### src/rtl/ifetch_queue.sv
// ifetch_queue: instruction fetch stage with request/grant/response memory
// handshake, 2-entry output queue with EXTOP pre-decode, and redirect flush.
module ifetch_queue #(
  parameter logic [31:0] RESET_PC = 32'h0000_0000
) (
  input  logic        CLK,
  input  logic        RST_N,
  output logic        IMEM_REQ,
  output logic [31:0] IMEM_ADDR,
  input  logic        IMEM_GNT,
  input  logic        IMEM_RVALID,
  input  logic [31:0] IMEM_RDATA,
  input  logic        REDIRECT,
  input  logic [31:0] REDIRECT_PC,
  output logic        OUT_VALID,
  input  logic        OUT_READY,
  output logic [31:0] INSTR,
  output logic [31:0] PC_OUT,
  output logic [2:0]  EXTOP
);

  typedef struct packed {
    logic [31:0] instr;
    logic [31:0] pc;
    logic [2:0]  extop;
  } entry_t;

  logic [31:0] fpc_r;
  logic [1:0]  osd_r;
  logic [1:0]  drop_r;
  logic [1:0]  cnt_r;
  logic [31:0] aq_r [2];
  logic        aq_wp_r;
  logic        aq_rp_r;
  entry_t      q_r [2];

  logic        req_s;
  logic        grant_s;
  logic        rsp_s;
  logic        drop_hit_s;
  logic        push_s;
  logic        pop_s;
  logic [1:0]  osd_nxt_s;
  logic [1:0]  drop_nxt_s;
  logic [1:0]  cnt_nxt_s;
  entry_t      new_s;

  function automatic logic [2:0] decode_extop(input logic [6:0] opc);
    logic [2:0] ext;
    case (opc)
      7'b0010011, 7'b0000011, 7'b1100111: ext = 3'b000;
      7'b0110111, 7'b0010111:             ext = 3'b001;
      7'b0100011:                         ext = 3'b010;
      7'b1100011:                         ext = 3'b011;
      7'b1101111:                         ext = 3'b100;
      default:                            ext = 3'b000;
    endcase
    return ext;
  endfunction

  // Handshake qualification and next values of the occupancy counters
  always_comb begin
    req_s      = 1'b0;
    osd_nxt_s  = osd_r;
    drop_nxt_s = drop_r;
    cnt_nxt_s  = cnt_r;
    if (RST_N && !REDIRECT && (({1'b0, cnt_r} + {1'b0, osd_r}) < 3'd2)) begin
      req_s = 1'b1;
    end else begin
      req_s = 1'b0;
    end
    grant_s      = req_s & IMEM_GNT;
    // A response with nothing outstanding is a leftover from before reset
    rsp_s        = IMEM_RVALID & (osd_r != 2'd0);
    drop_hit_s   = rsp_s & (drop_r != 2'd0);
    push_s       = rsp_s & ~drop_hit_s & ~REDIRECT;
    pop_s        = (cnt_r != 2'd0) & OUT_READY & ~REDIRECT;
    new_s.instr  = IMEM_RDATA;
    new_s.pc     = aq_r[aq_rp_r];
    new_s.extop  = decode_extop(IMEM_RDATA[6:0]);
    case ({grant_s, rsp_s})
      2'b10:   osd_nxt_s = osd_r + 2'd1;
      2'b01:   osd_nxt_s = osd_r - 2'd1;
      default: osd_nxt_s = osd_r;
    endcase
    // Everything still outstanding after a redirect belongs to the old stream
    if (REDIRECT) begin
      drop_nxt_s = osd_nxt_s;
    end else if (drop_hit_s) begin
      drop_nxt_s = drop_r - 2'd1;
    end else begin
      drop_nxt_s = drop_r;
    end
    if (REDIRECT) begin
      cnt_nxt_s = 2'd0;
    end else begin
      cnt_nxt_s = cnt_r + {1'b0, push_s} - {1'b0, pop_s};
    end
  end

  // Fetch PC, counters and issue-address FIFO
  always_ff @(posedge CLK) begin
    if (!RST_N) begin
      fpc_r   <= RESET_PC & 32'hFFFF_FFFC;
      osd_r   <= 2'd0;
      drop_r  <= 2'd0;
      cnt_r   <= 2'd0;
      aq_r[0] <= 32'd0;
      aq_r[1] <= 32'd0;
      aq_wp_r <= 1'b0;
      aq_rp_r <= 1'b0;
    end else begin
      if (REDIRECT) begin
        fpc_r <= REDIRECT_PC & 32'hFFFF_FFFC;
      end else if (grant_s) begin
        fpc_r <= fpc_r + 32'd4;
      end
      if (grant_s) begin
        aq_r[aq_wp_r] <= fpc_r;
        aq_wp_r       <= ~aq_wp_r;
      end
      if (rsp_s) begin
        aq_rp_r <= ~aq_rp_r;
      end
      osd_r  <= osd_nxt_s;
      drop_r <= drop_nxt_s;
      cnt_r  <= cnt_nxt_s;
    end
  end

  // Output queue storage; entry 0 is always the presented head
  always_ff @(posedge CLK) begin
    if (!RST_N) begin
      q_r[0] <= '0;
      q_r[1] <= '0;
    end else if (push_s && pop_s) begin
      if (cnt_r == 2'd2) begin
        q_r[0] <= q_r[1];
        q_r[1] <= new_s;
      end else begin
        q_r[0] <= new_s;
      end
    end else if (pop_s) begin
      q_r[0] <= q_r[1];
    end else if (push_s) begin
      if (cnt_r == 2'd0) begin
        q_r[0] <= new_s;
      end else begin
        q_r[1] <= new_s;
      end
    end
  end

  assign IMEM_REQ  = req_s;
  assign IMEM_ADDR = fpc_r;
  assign OUT_VALID = (cnt_r != 2'd0);
  assign INSTR     = q_r[0].instr;
  assign PC_OUT    = q_r[0].pc;
  assign EXTOP     = q_r[0].extop;

endmodule
### config.mk
export PLATFORM = asap7
export DESIGN_NAME = ifetch_queue
export DESIGN_NICKNAME = d
export VERILOG_FILES = /design/src/rtl/ifetch_queue.sv
export SDC_FILE = /design/constraint.sdc
export NUM_CORES = 1
export LEC_CHECK = 0
export BUFFER_PORTS_ARGS = -buffer_cell BUFx3_ASAP7_75t_R
export CAP_MARGIN = 20
export CORE_AREA = 1 1 18.4 18.6
export CORNER = TC
export CTS_BUF_LIST = BUFx16f_ASAP7_75t_R
export DETAILED_ROUTE_END_ITERATION = 12
export DIE_AREA = 0 0 19.4 19.6
export HOLD_SLACK_MARGIN = 3.0
export PLACE_DENSITY = 0.77
export SYNTH_ARGS = -nofsm -noshare
export SYNTH_HDL_FRONTEND = slang
export SYNTH_SLANG_ARGS = --single-unit
export TNS_END_PERCENT = 1
### constraint.sdc
# times in ps, capacitances in fF
create_clock -name CLK -period 590 [get_ports CLK]
set_input_delay 88.5 -clock CLK [delete_from_list [all_inputs] [get_ports CLK]]
set_output_delay 88.5 -clock CLK [all_outputs]
set_load 3 [all_outputs]
# Word level (Yosys, flattened, before mapping)
# Memories as Yosys holds them, arrays and structs flattened. A register that Yosys moved wholly into a read port is not among the register bits.
# Cells that the tools add are included.
classes:
  add_sub_neg: 7
  magnitude_cmp: 1
  n_eq_ne: 8
  muxes: 46
  bitwise_logic: 18
  reduce_logical: 13
ops:
  columns: ["operator", "n"]
  rows:
  - ["$mux 67", 6]
  - ["$mux 32", 3]
  - ["$mux 1", 33]
  - ["$add 32x3->32 const B", 1]
  - ["$reduce_or 32->1", 1]
  - ["$eq 7x6->1 const B", 2]
  - ["$eq 7x7->1 const B", 2]
  - ["$pmux 3 s4", 1]
  - ["$reduce_bool 2->1", 5]
  - ["$and 1x1->1", 7]
  - ["$eq 7x5->1 const B", 1]
  - ["$or 1x1->1", 6]
  - ["$not 1->1", 5]
  - ["$eq 2x2->1 const B", 2]
  - ["$mux 2", 2]
  - ["$pmux 2 s2", 1]
  - ["$reduce_or 2->1", 2]
  - ["$sub 2x1->2 const B", 2]
  - ["$add 2x2->3", 1]
  - ["$logic_and 1x1->1", 3]
  - ["$lt 3x2->1 const B", 1]
  - ["$add 2x1->2", 1]
  - ["$add 2x1->2 const B", 1]
  - ["$eq 2x1->1 const B", 1]
  - ["other kinds (3)", 3]
totals:
  ff_bits: 40
  ramBits: 198
  inputBits: 70
  out_inout_bits: 101
  elab_cells: 102
  n_memories: 2
memory_table:
  columns: ["name", "words", "width", "read_ports", "rd_clocked_by_memory_dff", "write_ports", "line", "source"]
  rows:
  - ["q_r", 2, 67, 2, 0, 2, "35", "entry_t q_r [2];"]
  - ["aq_r", 2, 32, 1, 1, 2, "32", "logic [31:0] aq_r [2];"]

# Longest topological paths before layout
# Gate-level depths: netlist of run 1.
logic_depth:
  depth_word: 14
  mapped_depth: 9
  depth_no_buf: 6

# Worst setup path before layout of run 1
# OpenSTA, ideal clock, no wires.
synth_path:
  kind: "input to register"
  start: "in RST_N"
  end: "reg fpc_r[5] (netlist: IMEM_ADDR[5])"
  setup_ps: 17.9
  t_arrival_ps: 325.7
  required_ps: 572.1
  setup_slack_ps: 246.3
  cell_stages: 8
  path_cell_list: "BUFx2 INVx1 OR5x1 BUFx2 BUFx2 OAI21x1 OA21x2 OA21x2"
synth_via:
  elab_chain_cells: 5
synth_rtl:
  columns: ["item", "line", "source"]
  rows:
  - ["start: declaration", "7", "input logic RST_N,"]
  - ["$logic_and 1x1->1 (2 in a row)", "67", "if (RST_N && !REDIRECT && (({1'b0, cnt_r} + {1'b0, osd_r}) < 3'd2)) begin"]
  - ["$mux 1", "67", null]
  - ["$and 1x1->1", "72", "grant_s = req_s & IMEM_GNT;"]
  - ["$reduce_bool 2->1 (no line)", null, null]
  - ["end signal: assignment", "104", "fpc_r <= RESET_PC & 32'hFFFF_FFFC;"]
  - ["end signal: assignment", "114", "fpc_r <= REDIRECT_PC & 32'hFFFF_FFFC;"]
  - ["end signal: assignment", "116", "fpc_r <= fpc_r + 32'd4;"]
  - ["end: declaration", "28", "logic [31:0] fpc_r;"]
# Several ways; a longest one is shown, not always the timed one.
# A chain may end at the register's enable or synchronous reset.

==> impl_results.md, run 1 <==
- Outcome: complete, no violations
- Setup violations, final: 0
- Final TNS setup: 0 ps
- FP Rows: between 60 and 70
- # DRC: 0
- WP data arrival: 491 ps
- VDD IR max: approximately 2.1 mV
- Longest Clk Path Bufs: 3
- P_leak: around 160 nW
- RePlAce Congestion: between 0.5 and 0.6
- DIE WIDTH: around 19 µm
- Syn_area_per_cell: between 0.1 and 0.15 µm²
- CP Launch Type: flip-flop
- Mapped cell area: about 160 µm²
- Nets: about 1400
- Pwr dens: approximately 5900 nW/µm²
- First-pass GRT wire length: between 5 and 6 mm
- Max cap viols: 0
- Hold crit path type: in2reg
- I/O pin cnt: about 170
- Diodes inserted: 0
- Relative slew slack: between 30% and 40%
- Crit-path max FO: 33
- Buffer type at the clock tree root: BUFx16f
- WHS: around 40 ps
- Achievable Freq: roughly 2.3 GHz
- Die area: between 300 and 400 µm²
- Vias per Instance: approximately 7.9
- Synth-to-layout area growth: 6.61%
- Clk_skew: roughly 7.0 ps
- Hold path start: IMEM_RDATA[15]
- Post-route ant nets: 0
- Post-CTS Resized: 0
- Hold-fix buffers at CTS: 0
- GRT Residual Overflow: 0
- Hold Vio Cnt, Final: 0
- RSZ-0062 raised after global routing: false
- Period utilization: about three quarters
- Die Ht: around 20 µm
- Placed instance area: approximately 170 µm²
- Finished Cell Area: about 170 µm²
- Initial Util: 54.7%
- CTS tree: built
- Drt wl/cell: 2.25 µm
- Sequential share of the synthesized area: between 40% and 50%
- CP endpoint kind: flip-flop
- CTS sink cnt: roughly 230
- Ys Warns: 1
- Post-CTS setup buffers: 0
- First-pass DRT Iterations: 5
- DP HPWL: roughly 2.1 mm
- Async set-reset flop share out of synthesis: 0%
- Vias post-DR: ~11000
- Share of cells above drive strength 1: 30.3%
- DRT iter0 DRCs: 372
- Cells after Synth: ~1300
- Main flop type after synthesis: DFFHQNx1
- Buffers on Ports: about 160
- CTS H-tree lvls: 1
- Unique masters post-synth: 34
- Final Routed Wirelength: ~3.2 mm
- Tightest Pin Transition: 224 ps
- Slowest cell on crit path: DFFHQNx1
- Yosys reg bits: roughly 230
- Most used cell, CP: OA21x2
- Final Critical Period: about 440 ps
- M4 wire length: between 300 and 400 µm
- CP cell instances: AND2x2 -> OR5x1 -> OA21x2 -> NAND2x1 -> BUFx3 -> OA21x2
- Critical Path Source: osd_r[1]
- Max-slew violation count: 0
- Vias in the first global route: 10300
- GRT Overall Usage: approximately a tenth
- WL M3: approximately 1.5 mm
- Core area: 300 µm²
- TritonCTS Buffers: 14
- M2 WL: 1.30 mm
- Filler cells: ~1600
- Worst reg-to-reg setup slack: around 150 ps
- WP data required: 643 ps
- Crit Path Class: reg2reg
- Clock latency on the worst-skew pair: between 60 and 70 ps
- Slowest stage delay, CP: roughly 79 ps
- Pin count of the biggest net entering global routing: 66
- Reg2reg start: osd_r[1]
- Reg clk slew, reported paths: approximately 17 ps
==> per-layer routing <==
metal  vias up  GRT usage, %
M3         748          19.0
M1        4438             -
M7           -             0
M4          99          2.23
M2        6084          25.5
M5           2          2.11
M6           0             0
==> power by group <==
part           switching (mW)  total (mW)  internal [mW]
logic                  0.0889       0.175         0.0864
registers              0.0189       0.505          0.486
clock network           0.162       0.354          0.191
total                   0.270        1.03          0.764
==> sequential cells by signal (all words and copies together), names as in the netlist, named ones only <==
name and flops:
IMEM_ADDR 30, drop_r 2, osd_r 2, aq_r 60, cnt_r 2, aq_rp_r 1, aq_wp_r 1, q_r 130
==> layout make-up <==
class | count | area [µm²] | area share (%)
clock buffer | 16 | 5.13 | 2.94
clock inverter | 8 | 0.481 | 0.276
inverter | 146 | 6.40 | 3.67
timing repair buffer | 183 | 16.1 | 9.20
multi-input combinational | 723 | 75.8 | 43.4
sequential | 229 | 66.8 | 38.2
tap | 128 | 3.73 | 2.14
tie | 4 | 0.175 | 0.100
==> synthesized netlist by cell type, types with 13 or more instances <==
| master | number | share of area, % |
|---|---|---|
| AOI21x1 | 15 | 1.1 |
| NAND2x1 | 18 | 0.96 |
| AND3x1 | 46 | 2.5 |
| DFFHQNx1 | 229 | 41 |
| BUFx2 | 167 | 7.4 |
| INVx1 | 146 | 3.9 |
| OA211x2 | 19 | 1.4 |
| AOI22x1 | 17 | 1.5 |
| OR4x1 | 13 | 0.81 |
| AO221x1 | 36 | 3.2 |
| OAI21x1 | 72 | 5.1 |
| OR3x1 | 111 | 5.9 |
| OAI22x1 | 31 | 2.8 |
| AND2x2 | 59 | 3.2 |
| AO21x1 | 79 | 4.2 |
| NOR2x1 | 19 | 1.0 |
| AO32x1 | 49 | 3.5 |
| OA21x2 | 97 | 6.0 |
==> path summary, 6_finish.rpt <==
path | endpoint | depth (start not counted)
worst max-delay path | q_r[0][38] | 6
worst min-delay path | q_r[0][117] | 2
worst max register to register | q_r[0][38] | 6
worst min register to register | q_r[0][101] | 1
==> through the flow <==
stage               std cells  worst slack, ps  total power [mW]  util (%)
floorplan                1292              246             0.664         -
global route             1437              138              1.06      58.3
finish                   1437              152              1.03      58.3
global placement         1413              111             0.695      56.4
CTS                      1437              154              1.04      58.3
detailed placement       1413              111             0.696      56.4
==> cell usage in the layout, fill, tap and decap left out, types with 2 or more instances in the layout <==
master    count
AND2x2       59
OA211x2      19
TIELOx1       4
OR5x1         5
OR3x1       111
AND3x1       46
AND4x1        8
OA21x2       97
XNOR2x2       7
DFFHQNx1    229
AO21x1       79
AO221x1      36
AOI22x1      17
AO22x1        4
AO32x1       49
INVx5         2
NAND2x1      18
AND5x1        2
NOR2x1       19
OAI21x1      72
XNOR2x1       2
BUFx3       182
OAI22x1      31
OR2x2         8
INVx2         2
BUFx16f      16
AOI21x1      15
OR4x1        13
AOI211x1      2
INVx1       150
==> cell families after synthesis <==
logic type,after synthesis,share of synthesized area [%]
AND/OR/NAND/NOR,293,16.1
flip-flops,229,40.8
AO/OA/AOI/OAI,421,29.3
buffers and inverters,336,12.9
XOR/XNOR,9,0.899
other,1,0.0267
==> critical path, delay by kind of cell (launching register included) <==
family	cells	cell delay, ps
flops	1	79
simple gates	3	182
compound gates	2	75
buf+inv	1	74
No activity file was read; power rests on OpenSTA's default activity.
==> run 2: changes to the inputs <==
CORE_AREA = 1 1 18.7 18.9   (was 1 1 18.4 18.6)
DIE_AREA = 0 0 19.7 19.9   (was 0 0 19.4 19.6)
PLACE_DENSITY = 0.78   (was 0.77)
clock period = 360 ps   (was 590 ps; I/O delays follow)
==> impl_results.md, run 2 (same netlist as run 1, synthesis figures left out) <==
- Outcome: complete, no violations
- Clock latency on the worst-skew pair: 69 ps (about the same)
- Hold Path Depth: 2 (unchanged)
- DIE WIDTH: 19.7 µm (+1.5%)
- First-pass DRT Iterations: 4 (-1)
- RR Endpoint: IMEM_ADDR[5]
- Comb power frac: 18.1% (+1.1 points)
- GRT Residual Overflow: 0 (unchanged)
- I/O pin cnt: 171 (unchanged)
- DRT iter0 DRCs: 340 (-8.6%)
- Post-CTS Resized: 0 (unchanged)
- WHS: 5.32 ps (-35.0 ps)
- Vias post-DR: 11700 (+2.6%)
- Crit-path max FO: 17 (-48%)
- First-pass GRT wire length: 5.07 mm (-0.96%)
- CTS tree: built
- Slowest stage delay, CP: 90 ps (+11 ps)
- CTS sink cnt: 229 (unchanged)
- Hold Vio Cnt, Final: 0 (unchanged)
- Nets: 1419 (+3.5%)
- Hold-fix buffers at CTS: 0 (unchanged)
- WP data required: 422 ps (-221 ps)
- Clk_skew: 7.18 ps (+0.220 ps)
- Max-slew violation count: 0 (unchanged)
- Post-CTS setup buffers: 0 (unchanged)
- Critical path depth: 7 (+1)
- Buffers on Ports: 164 (unchanged)
- Final Routed Wirelength: 3.24 mm (about the same)
- DP HPWL: 2.24 mm (+4.8%)
- Setup violations, final: 0 (unchanged)
- Reg2reg start: cnt_r[0]
- Max reg flops: 130 (unchanged)
- CP cell instances: NOR2x1 -> OR5x1 -> BUFx6f -> AND2x2 -> AO21x1 -> OA21x2 -> OA21x2
- P_leak: 167 nW (+6.9%)
- FP Rows: 66 (+3.1%)
- # DRC: 0 (unchanged)
- Filler cells: 1616 (+2.2%)
- Period utilization: 95.8% (+22 points)
- CP Buf/Inv Count: 1 (unchanged)
- Synth-to-layout area growth: 10.0%
- Path depth of the worst reg2reg path: 7 (+1)
- Internal power: 1.25 mW (+63%)
- Max cap viols: 0 (unchanged)
- Clock Power Share: 33.8% (-0.4 points)
- Vias per Instance: 7.83 (-1.0%)
- RSZ-0062 raised after global routing: false
- Tightest Pin Transition: 165 ps (-59.0 ps)
- Initial Util: 52.0% (-2.6 points)
- Most frequent cells in the layout: DFFHQNx1, BUFx3, INVx1, OR3x1, OA21x2
- Hold crit path type: in2reg
- Reg clk slew, reported paths: 18 ps (about the same)
- Most used cell, CP: OA21x2
- TritonCTS Buffers: 14 (unchanged)
- Sw Ratio: 26.7% (+0.62 points)
- Pin count of the biggest net entering global routing: 65 (-1.5%)
- Slowest cell on crit path: DFFHQNx1
- Largest Register: q_r
- Crit Path Class: reg2reg
- Worst reg-to-reg setup slack: 15 ps (-137 ps)
- Reg power frac: 48.1% (-0.7 points)
- Final Critical Period: 345 ps (-92.6 ps)
- Storage cell area: 66.8 µm² (unchanged)
- Hold path start: IMEM_RDATA[10]
- Longest Clk Path Bufs: 3 (unchanged)
- Diodes inserted: 0 (unchanged)
- VDD IR max: 4.30 mV (+100%)
- Buffer type at the clock tree root: BUFx16f
- Relative slew slack: 48.5% (+18 points)
- Core area: 315 µm² (+5.1%)
- Area occupied by multi-input gates: 75.8 µm² (unchanged)
- Drt wl/cell: 2.17 µm (-3.5%)
- Hold endpoint: q_r[0][112]
- Vias in the first global route: 10300 (+0.24%)
- Achievable Freq: 2.90 GHz (+27%)
- Post-route ant nets: 0 (unchanged)
- RePlAce Congestion: 0.549 (+0.83%)
- Pwr dens: 9450 nW/µm² (+60%)
- Die Ht: 19.9 µm (+1.5%)
- Die area: 392 µm² (+3.1%)
- CP delay by family, top: simple AND/OR/NAND/NOR gates
- WP data arrival: 407 ps (-84 ps)
- CP endpoint kind: flip-flop
- Most common cell after layout, fill and taps aside: DFFHQNx1
- Final TNS setup: 0 ps (unchanged)
- Share of cells above drive strength 1: 33.2% (+2.8 points)
- NetSw: 455 µW (+69%)
- CP Launch Type: flip-flop
- CTS H-tree lvls: 1 (unchanged)
- GRT Overall Usage: 9.69% (-0.32 points)
run 2: cell types whose count changed in the layout (fill, tap and decap cells not counted), moves of 2 or more:
cell,before,now
INVx3,0,2
BUFx6f,1,21
BUFx3,182,206
INVx1,150,145
INVx2,2,5
BUFx2,0,4
run 2: worst reg2reg max path, delay by kind of cell, from the launching register on:
kind | cells | stage delay (ps)
simple gates | 3 | 136
flops | 1 | 90
compound gates | 3 | 75
buf+inv | 1 | 38
run 2: power by group through the flow:
stage               Clock [mW]  Sequential (mW)  Combinational, mW
floorplan                    0            0.840              0.248
global placement             0            0.845              0.305
detailed placement           0            0.845              0.307
CTS                      0.580            0.821              0.308
global route             0.600            0.821              0.321
finish                   0.576            0.820              0.308
run 2: final cells by class:
type                    count  area share [%]
clock buffers              15            2.67
clock inverters             9           0.542
inverters                 146            3.55
multi-input cells         723            42.1
flip-flops and latches    229            37.1
well taps                 132            2.14
tie cells                   4          0.0971
repair buffers            231            11.9
run 2: routing by layer:
| metal | global-route usage, % | routed length [µm] |
|---|---|---|
| M6 | 0 | 0 |
| M5 | 1.80 | 97 |
| M4 | 2.29 | 355 |
| M2 | 24.3 | 1300 |
| M3 | 18.8 | 1480 |
| M7 | 0 | 0 |
run 2: through the flow:
| stage | worst slack (ps) | total power [mW] | cell area (µm²) | instances | utilization (%) |
|---|---|---|---|---|---|
| after floorplan | 22.9 | 1.09 | 164 | 1292 | - |
| after global placement | 21.9 | 1.15 | 174 | 1461 | 55.3 |
| after detailed placement | 19.4 | 1.15 | 174 | 1461 | 55.3 |
| after CTS | 18.6 | 1.71 | 180 | 1485 | 57.2 |
| after global routing | 6.31 | 1.74 | 180 | 1489 | 57.3 |
| final | 15.0 | 1.70 | 180 | 1489 | 57.3 |
run 2: how the worst max path moves through the flow:
stage / to / slack (ps) / startpoint
6_report: IMEM_ADDR[5] / 15 / cnt_r[0]
5_1_grt: IMEM_ADDR[5] / 6 / cnt_r[0]
4_1_cts: IMEM_ADDR[5] / 19 / cnt_r[0]
3_5_place_dp: aq_r[1][5] / 19 / cnt_r[0]
3_3_place_gp: aq_r[1][2] / 22 / cnt_r[0]
2_1_floorplan: q_r[0][25] / 23 / osd_r[0]
==> run 3: changes to the inputs <==
GPL_TIMING_DRIVEN = 0   (was default)
SETUP_SLACK_MARGIN = 40.0   (was default)
==> impl_results.md, run 3 (same netlist as run 1, synthesis figures left out) <==
- Outcome: complete, no violations
- CP delay by family, top: simple AND/OR/NAND/NOR gates
- Initial Util: 52.0% (unchanged)
- Area occupied by multi-input gates: 76.3 µm² (+0.58%)
- Final Routed Wirelength: 3.54 mm (+9.3%)
- Core area: 315 µm² (unchanged)
- TritonCTS Buffers: 14 (unchanged)
- WP data required: 414 ps (-8 ps)
- Period utilization: 94.8% (-1.1 points)
- CP Launch Type: flip-flop
- Vias in the first global route: 10900 (+6.1%)
- Placed cell count: 1587 (+8.6%)
- CP cell instances: BUFx6f -> AND2x4 -> OR5x2 -> BUFx6f -> AO21x1 -> BUFx6f -> NAND2x2 -> AND2x4 -> BUFx4f -> AO32x1
- Drt wl/cell: 2.16 µm (-0.48%)
- Pwr dens: 9200 nW/µm² (-2.7%)
- First-pass DRT Iterations: 5 (+1)
- Hold Vio Cnt, Final: 0 (unchanged)
- First-pass GRT wire length: 5.42 mm (+6.9%)
- VDD IR max: 4.32 mV (+0.32%)
- Diodes inserted: 0 (unchanged)
- Most used cell, CP: BUFx6f
- Nets: 1566 (+10%)
- Pwr Total: 1.77 mW (+3.8%)
- Reg clk slew, reported paths: 18 ps (about the same)
- Critical Path Source: osd_r[1]
- DP HPWL: 2.67 mm (+19%)
- Slowest cell on crit path: OR5x2
- Crit-path max FO: 7 (-10)
- Max cap viols: 0 (unchanged)
- Pin count of the biggest net entering global routing: 26 (-60%)
- Slowest stage delay, CP: 54 ps (-37 ps)
- Most frequent cells in the layout: DFFHQNx1, BUFx3, BUFx2, INVx1, OR3x1
- I/O pin cnt: 171 (unchanged)
- WL M3: 1.66 mm (+12%)
- Filler cells: 1596 (-1.2%)
- M2 WL: 1.34 mm (+3.3%)
- Max reg flops: 130 (unchanged)
- Relative slew slack: 73.5% (+25 points)
- P_leak: 183 nW (+9.8%)
- Clock latency on the worst-skew pair: 68 ps (about the same)
- Buffers on Ports: 163 (-0.61%)
- Largest Register: q_r
- CTS tree: built
- Storage cell area: 66.8 µm² (unchanged)
- DRT iter0 DRCs: 378 (+11%)
- Hold crit path type: in2reg
- CTS H-tree lvls: 1 (unchanged)
- Non-filler instance count after layout: 1635 (+9.8%)
- CTS sink cnt: 229 (unchanged)
- CP Buf/Inv Count: 4 (+3)
- DIE WIDTH: 19.7 µm (unchanged)
- Clk_skew: 7.71 ps (+0.532 ps)
- Final Critical Period: 341 ps (-3.86 ps)
- Share of cells above drive strength 1: 40.0% (+6.8 points)
- Die area: 392 µm² (unchanged)
- FP Rows: 66 (unchanged)
- M4 wire length: 433 µm (+22%)
- GRT Residual Overflow: 0 (unchanged)
- Buffer type at the clock tree root: BUFx16f
- RSZ-0062 raised after global routing: true
- RePlAce Congestion: 0.591 (+7.7%)
- WP data arrival: 395 ps (-12 ps)
- CP endpoint kind: flip-flop
- Die Ht: 19.9 µm (unchanged)
- Longest Clk Path Bufs: 3 (unchanged)
- Vias post-DR: 12300 (+5.2%)
- WHS: 4.34 ps (-0.973 ps)
- Reg2reg start: osd_r[1]
- Synth-to-layout area growth: 17.3%
- Crit Path Class: reg2reg
- Tightest Pin Transition: 84.8 ps (-80.1 ps)
- Setup violations, final: 0 (unchanged)
- Hold path start: IMEM_RDATA[22]
- GRT Overall Usage: 10.5% (+0.79 points)
- Achievable Freq: 2.93 GHz (+1.1%)
- # DRC: 0 (unchanged)
- Post-route ant nets: 0 (unchanged)
- Vias per Instance: 7.51 (-4.2%)
- Max-slew violation count: 0 (unchanged)
- Most common cell after layout, fill and taps aside: DFFHQNx1
==> run 3: cell count changes in the layout (fill, tap and decap cells not counted), sizes merged <==
cell / previous run / this run
BUF: 246 / 394
AND2: 60 / 61
INV: 154 / 151
==> run 3: final cells by class <==
cell class              instances  share of cell area, %
multi-input cells             724                   39.7
flip-flops and latches        229                   34.7
repair buffers                187                   8.55
plain buffers                 190                   8.41
inverters                     146                   3.32
clock buffers                  17                   2.84
well taps                     132                   2.00
clock inverters                 6                  0.349
tie cells                       4                 0.0910
==> run 3: timing repair <==
action	CTS	global route
setup buffers	3	9
cloned	0	5
hold buffers	3	5
hold endpoints to repair	3	5
resized for setup	18	36
setup endpoints to repair	183	183
pin swaps	5	10
==> run 3: metal layers <==
layer | GRT usage, % | share of wire (%) | up-vias
M1 | - | - | 4827
M2 | 25.5 | 38 | 6440
M3 | 21.2 | 47 | 907
M4 | 2.33 | 12 | 101
M5 | 1.70 | 2.7 | 0
M6 | 0 | 0 | 0
M7 | 0 | 0 | -
==> run 3: worst paths after layout <==
kind	endpoint	slack (ps)	cells past startpoint
max	q_r[0][108]	19	10
min	q_r[0][124]	4	2
max reg2reg	q_r[0][108]	19	10
min reg2reg	q_r[0][13]	52	1
==> run 3: where the power goes <==
group | switching (mW) | total (mW) | internal, mW
combinational | 0.168 | 0.345 | 0.177
sequential | 0.0222 | 0.819 | 0.796
clock | 0.271 | 0.604 | 0.333
==> run 3: through the flow <==
step	utilization [%]	area, µm²	setup TNS, ps	setup slack (ps)
3_3_place_gp	57.9	182	-48.0	-1.92
4_1_cts	60.2	189	0	19.7
3_5_place_dp	57.9	182	-66.6	-4.48
5_1_grt	61.1	192	0	13.1
2_1_floorplan	-	164	0	31.9
6_report	61.1	192	0	18.8
